### src/rtl/regfile_wb_arbiter_pkg.sv
// Shared register-file constants and types.
// Contents:
//   REG_W / DATA_W / ENTRY_W : register-number, data and queue-entry widths
//   ZERO_REG                 : hard-wired zero register; writes to it are dropped
//   wbEntry_t                : one queued writeback {register, data}
//   prioSel_e                : round-robin priority side
//   isWritable()             : true when an entry targets a real register
package regfile_wb_arbiter_pkg;

  localparam int REG_W   = 5;
  localparam int DATA_W  = 32;
  localparam int ENTRY_W = REG_W + DATA_W;

  localparam logic [REG_W-1:0] ZERO_REG = '0;

  typedef struct packed {
    logic [REG_W-1:0]  rd;
    logic [DATA_W-1:0] data;
  } wbEntry_t;

  typedef enum logic {
    PRIO_A = 1'b0,
    PRIO_B = 1'b1
  } prioSel_e;

  function automatic logic isWritable(input wbEntry_t e);
    return e.rd != ZERO_REG;
  endfunction

endpackage

### src/rtl/regfile_wb_arbiter_wb_fifo.sv
// wb_fifo: small circular queue of pending writebacks for one requester.
// Ports:
//   clock, resetL         : rising-edge clock, async active-low reset
//   pushValid/pushReady   : enqueue handshake; pushReady = not full
//   pushEntry             : entry to enqueue
//   popEn                 : dequeue the head this edge (ignored when empty)
//   headEntry, empty      : current head and empty flag
//   entryValid, entryRegs : per-slot occupancy and destination register,
//                           so the owner can run hazard lookups on every slot
module wb_fifo
  import regfile_wb_arbiter_pkg::*;
#(
  parameter int DEPTH = 2
) (
  input  logic                        clock,
  input  logic                        resetL,
  input  logic                        pushValid,
  output logic                        pushReady,
  input  wbEntry_t                    pushEntry,
  input  logic                        popEn,
  output wbEntry_t                    headEntry,
  output logic                        empty,
  output logic [DEPTH-1:0]            entryValid,
  output logic [DEPTH-1:0][REG_W-1:0] entryRegs
);

  localparam int PTR_W = $clog2(DEPTH);
  localparam int CNT_W = $clog2(DEPTH + 1);

  wbEntry_t         mem [DEPTH];
  logic [PTR_W-1:0] wrPtr;
  logic [PTR_W-1:0] rdPtr;
  logic [CNT_W-1:0] count;
  logic             full;
  logic             doPush;
  logic             doPop;
  logic [PTR_W-1:0] offset;

  assign full      = (count == CNT_W'(DEPTH));
  assign empty     = (count == '0);
  assign pushReady = !full;
  assign doPush    = pushValid && !full;
  assign doPop     = popEn && !empty;
  assign headEntry = mem[rdPtr];

  // DEPTH is a power of two, so pointers wrap by natural overflow.
  always_ff @(posedge clock or negedge resetL) begin
    if (!resetL) begin
      wrPtr <= '0;
      rdPtr <= '0;
      count <= '0;
    end else begin
      if (doPush) wrPtr <= wrPtr + 1'b1;
      if (doPop)  rdPtr <= rdPtr + 1'b1;
      case ({doPush, doPop})
        2'b10:   count <= count + 1'b1;
        2'b01:   count <= count - 1'b1;
        default: count <= count;
      endcase
    end
  end

  always_ff @(posedge clock) begin
    if (doPush) mem[wrPtr] <= pushEntry;
  end

  // A slot is live when its distance from the read pointer is below the
  // occupancy count.
  always_comb begin
    offset = '0;
    for (int i = 0; i < DEPTH; i++) begin
      offset        = PTR_W'(i) - rdPtr;
      entryValid[i] = CNT_W'(offset) < count;
      entryRegs[i]  = mem[i].rd;
    end
  end

endmodule

### src/rtl/regfile_wb_arbiter.sv
// regfile_wb_arbiter: merges ALU (A) and load (B) writebacks into the single
// register-file write port.
// Ports:
//   Clock, Reset_L                   : rising-edge clock, async active-low reset
//   ReqX_Valid/Ready/Reg/Data (X=A,B): per-requester write offers
//   WriteReg, WriteData, RegWrite    : registered register-file write port
//   QueryReg, QueryPending           : hazard lookup against all pending writes
//   Busy                             : any write queued or in the output stage
// Handshake: a request is taken on a rising edge where Valid and Ready are
// both high. Ready depends only on queue fullness (never on Valid or on a
// same-edge pop) and is held low while Reset_L is low.
module regfile_wb_arbiter
  import regfile_wb_arbiter_pkg::*;
#(
  parameter int DEPTH = 2
) (
  input  logic              Clock,
  input  logic              Reset_L,
  input  logic              ReqA_Valid,
  output logic              ReqA_Ready,
  input  logic [REG_W-1:0]  ReqA_Reg,
  input  logic [DATA_W-1:0] ReqA_Data,
  input  logic              ReqB_Valid,
  output logic              ReqB_Ready,
  input  logic [REG_W-1:0]  ReqB_Reg,
  input  logic [DATA_W-1:0] ReqB_Data,
  output logic [REG_W-1:0]  WriteReg,
  output logic [DATA_W-1:0] WriteData,
  output logic              RegWrite,
  input  logic [REG_W-1:0]  QueryReg,
  output logic              QueryPending,
  output logic              Busy
);

  logic                        fifoReadyA, fifoReadyB;
  logic                        emptyA, emptyB;
  wbEntry_t                    headA, headB;
  logic [DEPTH-1:0]            validA, validB;
  logic [DEPTH-1:0][REG_W-1:0] regsA, regsB;
  logic                        popA, popB;
  prioSel_e                    prio;
  wbEntry_t                    winner;
  logic                        doWrite;
  logic                        hit;

  wb_fifo #(.DEPTH(DEPTH)) fifoA (
    .clock      (Clock),
    .resetL     (Reset_L),
    .pushValid  (ReqA_Valid),
    .pushReady  (fifoReadyA),
    .pushEntry  ('{rd: ReqA_Reg, data: ReqA_Data}),
    .popEn      (popA),
    .headEntry  (headA),
    .empty      (emptyA),
    .entryValid (validA),
    .entryRegs  (regsA)
  );

  wb_fifo #(.DEPTH(DEPTH)) fifoB (
    .clock      (Clock),
    .resetL     (Reset_L),
    .pushValid  (ReqB_Valid),
    .pushReady  (fifoReadyB),
    .pushEntry  ('{rd: ReqB_Reg, data: ReqB_Data}),
    .popEn      (popB),
    .headEntry  (headB),
    .empty      (emptyB),
    .entryValid (validB),
    .entryRegs  (regsB)
  );

  assign ReqA_Ready = Reset_L && fifoReadyA;
  assign ReqB_Ready = Reset_L && fifoReadyB;

  // Round-robin grant: a lone non-empty queue always wins; on contention the
  // priority side wins.
  always_comb begin
    popA    = !emptyA && (emptyB || prio == PRIO_A);
    popB    = !emptyB && !popA;
    winner  = popA ? headA : headB;
    doWrite = (popA || popB) && isWritable(winner);
  end

  // Priority only rotates after a contended grant. Zero-register entries are
  // popped but leave WriteReg/WriteData untouched.
  always_ff @(posedge Clock or negedge Reset_L) begin
    if (!Reset_L) begin
      prio      <= PRIO_A;
      RegWrite  <= 1'b0;
      WriteReg  <= '0;
      WriteData <= '0;
    end else begin
      if (!emptyA && !emptyB) prio <= popA ? PRIO_B : PRIO_A;
      RegWrite <= doWrite;
      if (doWrite) begin
        WriteReg  <= winner.rd;
        WriteData <= winner.data;
      end
    end
  end

  always_comb begin
    hit = RegWrite && (WriteReg == QueryReg);
    for (int i = 0; i < DEPTH; i++) begin
      if (validA[i] && regsA[i] == QueryReg) hit = 1'b1;
      if (validB[i] && regsB[i] == QueryReg) hit = 1'b1;
    end
    QueryPending = Reset_L && (QueryReg != ZERO_REG) && hit;
  end

  assign Busy = !emptyA || !emptyB || RegWrite;

endmodule

### config.mk
export PLATFORM = asap7
export DESIGN_NAME = regfile_wb_arbiter
export DESIGN_NICKNAME = d
export VERILOG_FILES = /design/src/rtl/regfile_wb_arbiter_pkg.sv /design/src/rtl/regfile_wb_arbiter_wb_fifo.sv /design/src/rtl/regfile_wb_arbiter.sv
export SDC_FILE = /design/constraint.sdc
export NUM_CORES = 1
export LEC_CHECK = 0
export ABC_AREA = 1
export BUFFER_PORTS_ARGS = -buffer_cell BUFx4_ASAP7_75t_R
export CAP_MARGIN = 10
export CORE_UTILIZATION = 49
export CORNER = BC
export DETAILED_ROUTE_END_ITERATION = 10
export PLACE_DENSITY_LB_ADDON = 0.3
export SETUP_SLACK_MARGIN = 40.0
export SLEW_MARGIN = 30
export SYNTH_ARGS = -nofsm -noshare
export SYNTH_HDL_FRONTEND = slang
export SYNTH_SLANG_ARGS = --single-unit
### constraint.sdc
# times in ps, capacitances in fF
create_clock -name Clock -period 232 [get_ports Clock]
set_input_delay 46.4 -clock Clock [delete_from_list [all_inputs] [get_ports Clock]]
set_output_delay 46.4 -clock Clock [all_outputs]
set_load 0.5 [all_outputs]
; Word level (Yosys, flattened, before mapping)
; Memory sizes are Yosys's and may differ from the RTL's.
; Cells that the tools add are included.
[classes]
addsub = 12
magnitude_cmp = 4
eq_ne = 11
muxes = 12
bitwise = 1
n_reduce_logical = 32
[op_table]
columns = cell, count
row1 = 2-to-1 mux 37 bit, 1
row2 = == test 5 bit, 5
row3 = logical AND 1 bit, 17
row4 = nonzero test 5 bit, 2
row5 = 2-to-1 mux 1 bit, 9
row6 = == test 2 bit (second input constant), 4
row7 = less-than comparator 1 x 2 -> 1 bit, 4
row8 = one-hot mux 2 bit (2 select lines), 2
row9 = zero test 1 bit, 5
row10 = adder 1 bit (second input constant), 4
row11 = adder 2 x 1 -> 2 bit (second input constant), 2
row12 = == test 2 x 1 -> 1 bit (second input constant), 2
row13 = zero test 2 bit, 2
row14 = logical OR 1 bit, 4
row15 = nonzero test 2 bit, 2
row16 = subtractor 1 bit (first input constant), 4
row17 = subtractor 2 x 1 -> 2 bit (second input constant), 2
row18 = NOT 1 bit, 1
[totals]
register_bits = 47
ram_bits = 148
in_bits = 83
output_inout_bits = 42
word_cells = 84
mem_count = 2
[memory_table]
columns = memory, depth, width, rd, rd_ports_with_merged_regs, write_ports, line
row1 = fifoA.mem, 2, 37, 3, 0, 1, regfile_wb_arbiter_wb_fifo.sv:30  ; wbEntry_t mem [DEPTH];
row2 = fifoB.mem, 2, 37, 3, 0, 1, regfile_wb_arbiter_wb_fifo.sv:30

; Depth between registers and ports, before layout
[logic_depth]
ltp_word = 8
mapped_depth = 12
mapped_depth_nobuf = 10

; Hierarchy
; From an unflattened synthesis, not the netlist that was laid out.
[unflattened]
cells_unflattened = 1407
area_unflattened_um2 = 180.194
[by_module_without_submodules]
columns = mod, n_inst, cells_per_inst, area_each_um2, seq_area_each_um2
row1 = wb_fifo, 2, 525, 67.695, 23.095
row2 = regfile_wb_arbiter, 1, 357, 44.804, 14.784

; Worst setup path before layout
; OpenSTA, ideal clock, no wires.
[synth_timing]
path_kind = register -> register
from = register fifoB.count[0]
to = register WriteData[12]
setup_ps = 15.0
arrival_ps = 224.0
t_required_ps = 217.0
path_slack_ps = -7.0
path_stages_with_launch = 11
n_path_buf = 2
synth_period_minus_slack_ps = 239.0
path_cell_list = DFFASRHQNx1 > AOI21x1 > NOR2x2 > BUFx6f > INVx5 > AND2x4 > OAI21x1 > OAI21x1 > BUFx4f > NAND2x1 > NAND2x1
[synth_via]
elab_chain_len = 7
word_cells_on_any_way = 10
cone_classes = mux (1) / reduce/logical (9)
[synth_lines]
columns = element, line
row1 = from (decl), regfile_wb_arbiter_wb_fifo.sv:33  ; logic [CNT_W-1:0] count;
row2 = from (signal assigned), regfile_wb_arbiter_wb_fifo.sv:56  ; 2'b10: count <= count + 1'b1;
row3 = from (signal assigned), regfile_wb_arbiter_wb_fifo.sv:57  ; 2'b01: count <= count - 1'b1;
row4 = from (signal assigned), regfile_wb_arbiter_wb_fifo.sv:58  ; default: count <= count;
row5 = zero test 2 bit *, regfile_wb_arbiter_wb_fifo.sv:40  ; assign empty = (count == '0);
row6 = branches (longest 6 deep; another with 2-to-1 mux 37 bit), --
row7 = to (signal assigned), regfile_wb_arbiter.sv:97  ; WriteData <= winner.data;
row8 = to (decl), regfile_wb_arbiter.sv:28  ; output logic [DATA_W-1:0] WriteData,
; Every way passes the cells marked *.
; A chain may end at the register's enable or synchronous reset.

; Final worst setup path
[layout_timing]
from = register fifoB.count[1]
to = output port QueryPending
[layout_via]
elab_chain_len = 6
word_cells_on_any_way = 8
cone_classes = order compare (2) / mux (3) / reduce/logical (3)
[layout_lines]
columns = element, line
row1 = less-than comparator 1 x 2 -> 1 bit, regfile_wb_arbiter_wb_fifo.sv:73  ; entryValid[i] = CNT_W'(offset) < count;
row2 = logical AND 1 bit, regfile_wb_arbiter.sv:106  ; if (validB[i] && regsB[i] == QueryReg) hit = 1'b1;
row3 = 2-to-1 mux 1 bit, regfile_wb_arbiter.sv:106
row4 = 2-to-1 mux 1 bit, regfile_wb_arbiter.sv:105  ; if (validA[i] && regsA[i] == QueryReg) hit = 1'b1;
row5 = 2-to-1 mux 1 bit *, regfile_wb_arbiter.sv:106
row6 = logical AND 1 bit *, regfile_wb_arbiter.sv:108  ; QueryPending = Reset_L && (QueryReg != ZERO_REG) && hit;
row7 = to (decl), regfile_wb_arbiter.sv:31  ; output logic QueryPending,
; Every way passes the cells marked *; elsewhere a longest branch is shown, timed or not.

==> impl_metrics.prom <==
# TYPE chip_impl_metric gauge
chip_impl_info{name="status",value="complete, but fails checks"} 1
chip_impl_info{name="violations",value="negative setup slack"} 1
chip_impl_info{name="synth.top_cells.by_area",value="DFFHQNx1 31%, NOR2x1 17%, AO21x1 14%, DFFASRHQNx1 13%, NAND2x1 8.0%"} 1
chip_impl_info{name="rr_startpoint",value="fifoB.count[1]"} 1
chip_impl_metric{name="dr_total_vias",unit=""} 10300
chip_impl_metric{name="clk_path_buf_depth",unit=""} 2
chip_impl_metric{name="final.fill_count",unit=""} 1315
chip_impl_metric{name="detailedPlacementHpwl",unit="um"} 1910
chip_impl_metric{name="areaGrowthSynthToFinish",unit="%"} 41.6
chip_impl_metric{name="timing.hold.ws",unit="ps"} 3.44
chip_impl_info{name="hold_path_startpoint",value="ReqA_Data[4]"} 1
chip_impl_metric{name="n_antenna_cell",unit=""} 0
chip_impl_metric{name="r2r_slack",unit="ps"} -27
chip_impl_metric{name="vias_per_cell",unit=""} 6.53
chip_impl_metric{name="gpl.final_weighted_congestion",unit=""} 0.554
chip_impl_metric{name="worst-endpoint-required",unit="ps"} 186
chip_impl_metric{name="drt_first_iter_violations",unit=""} 172
chip_impl_metric{name="grt_resource_usage_total",unit=""} 0.0972
chip_impl_metric{name="clock_sink_count",unit=""} 195
chip_impl_metric{name="num_io_pins",unit=""} 125
chip_impl_metric{name="antenna_left",unit=""} 0
chip_impl_info{name="synth.top_cells.by_count",value="267 x NOR2x1, 219 x AO21x1, 148 x DFFHQNx1"} 1
chip_impl_metric{name="coreArea",unit="um^2"} 281
chip_impl_metric{name="instances_no_fill",unit=""} 1571
chip_impl_info{name="grt_setup_unrepaired",value="yes"} 1
chip_impl_metric{name="report.final.hold_viol_count",unit=""} 0
chip_impl_metric{name="count_of_final_max_slew_check_failures",unit=""} 0
chip_impl_metric{name="power.static_leakage",unit="nW"} 127
chip_impl_metric{name="setup-tns-final",unit="ps"} -792
chip_impl_metric{name="arrival_time_of_the_worst_setup_path",unit="ps"} 222
chip_impl_metric{name="grt_pass1_wl",unit="um"} 4480
chip_impl_metric{name="post_synthesis_cell_area",unit="um^2"} 139
chip_impl_metric{name="rows",unit=""} 62
chip_impl_metric{name="post-synth-top-area-fraction",unit=""} 0.310
chip_impl_metric{name="crit_fanout",unit=""} 5
chip_impl_metric{name="postSynth.asyncResetShare",unit=""} 0.241
chip_impl_metric{name="detail_route.drc_violations",unit=""} 0
chip_impl_metric{name="timing.final.crit_share",unit=""} 1.16
chip_impl_metric{name="ff_latch_area",unit="um^2"} 61.0
chip_impl_metric{name="max-vdd-ir-drop",unit="mV"} 15.1
chip_impl_metric{name="overflow",unit=""} 0
chip_impl_info{name="synth_flop_cell",value="DFFHQNx1"} 1
chip_impl_metric{name="cts_buffers",unit=""} 17
chip_impl_metric{name="drt_wl_total",unit="um"} 3270
chip_impl_metric{name="place.port_buffers",unit=""} 124
chip_impl_metric{name="clkLatencyLatePin",unit="ps"} 65
chip_impl_metric{name="grt_start_max_net_pins",unit=""} 47
chip_impl_metric{name="relSlewSlack",unit=""} 0.714
chip_impl_metric{name="finish.utilization",unit=""} 0.702
chip_impl_metric{name="multiInputGateArea",unit="um^2"} 80.6
chip_impl_metric{name="number_of_nets_in_the_layout",unit=""} 1517
chip_impl_info{name="critical_path.startpoint_type",value="register"} 1
chip_impl_metric{name="yosysWarningCount",unit=""} 1
chip_impl_metric{name="number_of_global_route_vias_before_repair",unit=""} 9019
chip_impl_metric{name="place_ws",unit="ps"} 2.25
chip_impl_info{name="clock-root-buffer",value="BUFx4"} 1
chip_impl_metric{name="maximum_frequency_from_static_timing_analysis",unit="GHz"} 3.73
chip_impl_metric{name="timing.final.crit_period",unit="ps"} 268
chip_impl_info{name="critPathCaptureType",value="output pin"} 1
chip_impl_info{name="cp-startpoint",value="fifoB.count[1]"} 1
chip_impl_info{name="synth_most_common_cell",value="NOR2x1"} 1
chip_impl_metric{name="gate_count_of_the_mapped_netlist",unit=""} 1089
chip_impl_metric{name="final_setup_fails",unit=""} 40
chip_impl_metric{name="layout-drive-gt1-share",unit=""} 0.469
chip_impl_metric{name="floorplan.initialDensity",unit=""} 0.495
chip_impl_metric{name="wl_per_cell",unit="um"} 2.08
chip_impl_metric{name="post_synth_num_cell_types",unit=""} 34
chip_impl_metric{name="synth-seq-area-share",unit=""} 0.438
chip_impl_metric{name="drtPass1Iterations",unit=""} 4
chip_impl_metric{name="ctsHtreeMaxLevel",unit=""} 4
chip_impl_metric{name="timing.clock.skew",unit="ps"} 4.93
chip_impl_metric{name="synth_area_per_cell",unit="um^2"} 0.128
chip_impl_info{name="netlist.top_cell.by_area",value="DFFHQNx1"} 1
chip_impl_metric{name="floorplan.die_area",unit="um^2"} 356
chip_impl_metric{name="worst_pin_slew",unit="ps"} 91.5
chip_impl_metric{name="setup_slack",unit="ps"} -36.1
chip_impl_metric{name="postSynthRegisterBits",unit=""} 195
chip_impl_metric{name="power_per_cell_area",unit="nW/um^2"} 53700
chip_impl_info{name="start_to_end_type_of_the_worst_setup_path",value="register to output pin"} 1
chip_impl_info{name="cts_tree",value="done"} 1
chip_impl_metric{name="die-width",unit="um"} 18.9
chip_impl_metric{name="die-height",unit="um"} 18.9
chip_impl_metric{name="numPlacedInstances",unit=""} 1358
chip_impl_info{name="min_path_type",value="input pin to register"} 1
chip_impl_metric{name="max-cap-violations",unit=""} 0
chip_impl_metric{name="cts.reportedPaths.clkPinSlew",unit="ps"} 16
==> where the power goes <==
| part | leakage (nW) | switching (W) | internal, W |
|---|---|---|---|
| clock | 4.85 | 0.000556 | 0.000493 |
| combinational | 93.9 | 0.00296 | 0.00345 |
| sequential | 28.4 | 0.000697 | 0.00243 |
| total | 127 | 0.00422 | 0.00637 |
==> cells in the final DEF (no fill, tap or decap), drive strengths merged <==
cell and n:
NOR2 270, AND3 3, AOI22 2, TIEHI 47, AO21 219, AOI21 6
OR4 1, OA22 1, AO22 1, NAND2 127, OR2 1, AND5 1
AND4 2, XNOR2 11, DFFASRHQN 47, OA21 38, OAI21 14, BUF 361
OR5 1, NAND3 2, NOR3 3, CKINVDC 3, XOR2 18, INV 100
AND2 16, OAI22 4, DFFHQN 148
==> cell type report <==
class                      count  area share
tap                          124      0.0183
timing repair buffer         343       0.201
clock inverter                14      0.0113
inverter                      89      0.0227
multi-input combinational    741       0.408
sequential                   195       0.309
clock buffer                  18      0.0183
tie                           47      0.0104
==> critical path, stage by stage (launching register included) <==
cell and delay, ps:
DFFASRHQNx1 45, BUFx3 21, AND2x4 16, OR4x1 27, NOR3x1 11, NOR3x1 12, AOI21x1 10, BUFx4f 13
==> state kept, by name (all words and copies together) (netlist names), 2 cells and up <==
| register | flops |
|---|---|
| WriteData | 32 |
| fifoA.mem | 74 |
| fifoA.count | 2 |
| WriteReg | 5 |
| fifoB.mem | 74 |
| fifoB.count | 2 |
==> layer usage <==
metal  up-vias  routed length [um]  GRT usage
M6           0                   0          0
M3         545                1700      0.201
M1        4081                   -          -
M7           -                   0          0
M2        5524                1180      0.222
M5           0                 111     0.0263
M4         108                 284     0.0236
==> final timing paths <==
| kind | to | cells past startpoint |
|---|---|---|
| max | QueryPending | 7 |
| min | fifoA.mem[0][4] | 2 |
| max reg2reg | WriteData[15] | 13 |
| min reg2reg | WriteReg[2] | 1 |
| max in group asynchronous | WriteData[9] | 2 |
| min in group asynchronous | WriteData[28] | 2 |
==> cell families (layout without fill, tap and decap cells) <==
kind of cell | after synthesis | count (layout) | share of synthesized area
other cells | 1 | 47 | 0.000314
compound gates | 285 | 285 | 0.190
flops | 195 | 195 | 0.438
buf+inv | 157 | 464 | 0.0685
simple gates | 422 | 427 | 0.270
xor+xnor | 29 | 29 | 0.0334
==> timing repair <==
action / in CTS / in global routing
endpoints found under the setup margin: 137 / 187
cloned: 7 / 29
setup buffers: 39 / 34
gates resized for setup: 123 / 265
hold endpoints to repair: 115 / 34
hold buffers: 55 / 17
pin swaps: 56 / 44
==> stage by stage <==
| stage | area, um^2 | total power, W |
|---|---|---|
| CTS | 177 | 0.00940 |
| global route | 197 | 0.0109 |
| finish | 197 | 0.0106 |
| global placement | 157 | 0.00742 |
| detailed placement | 157 | 0.00746 |
| floorplan | 142 | 0.00685 |
No activity file was read; power rests on OpenSTA's default activity.
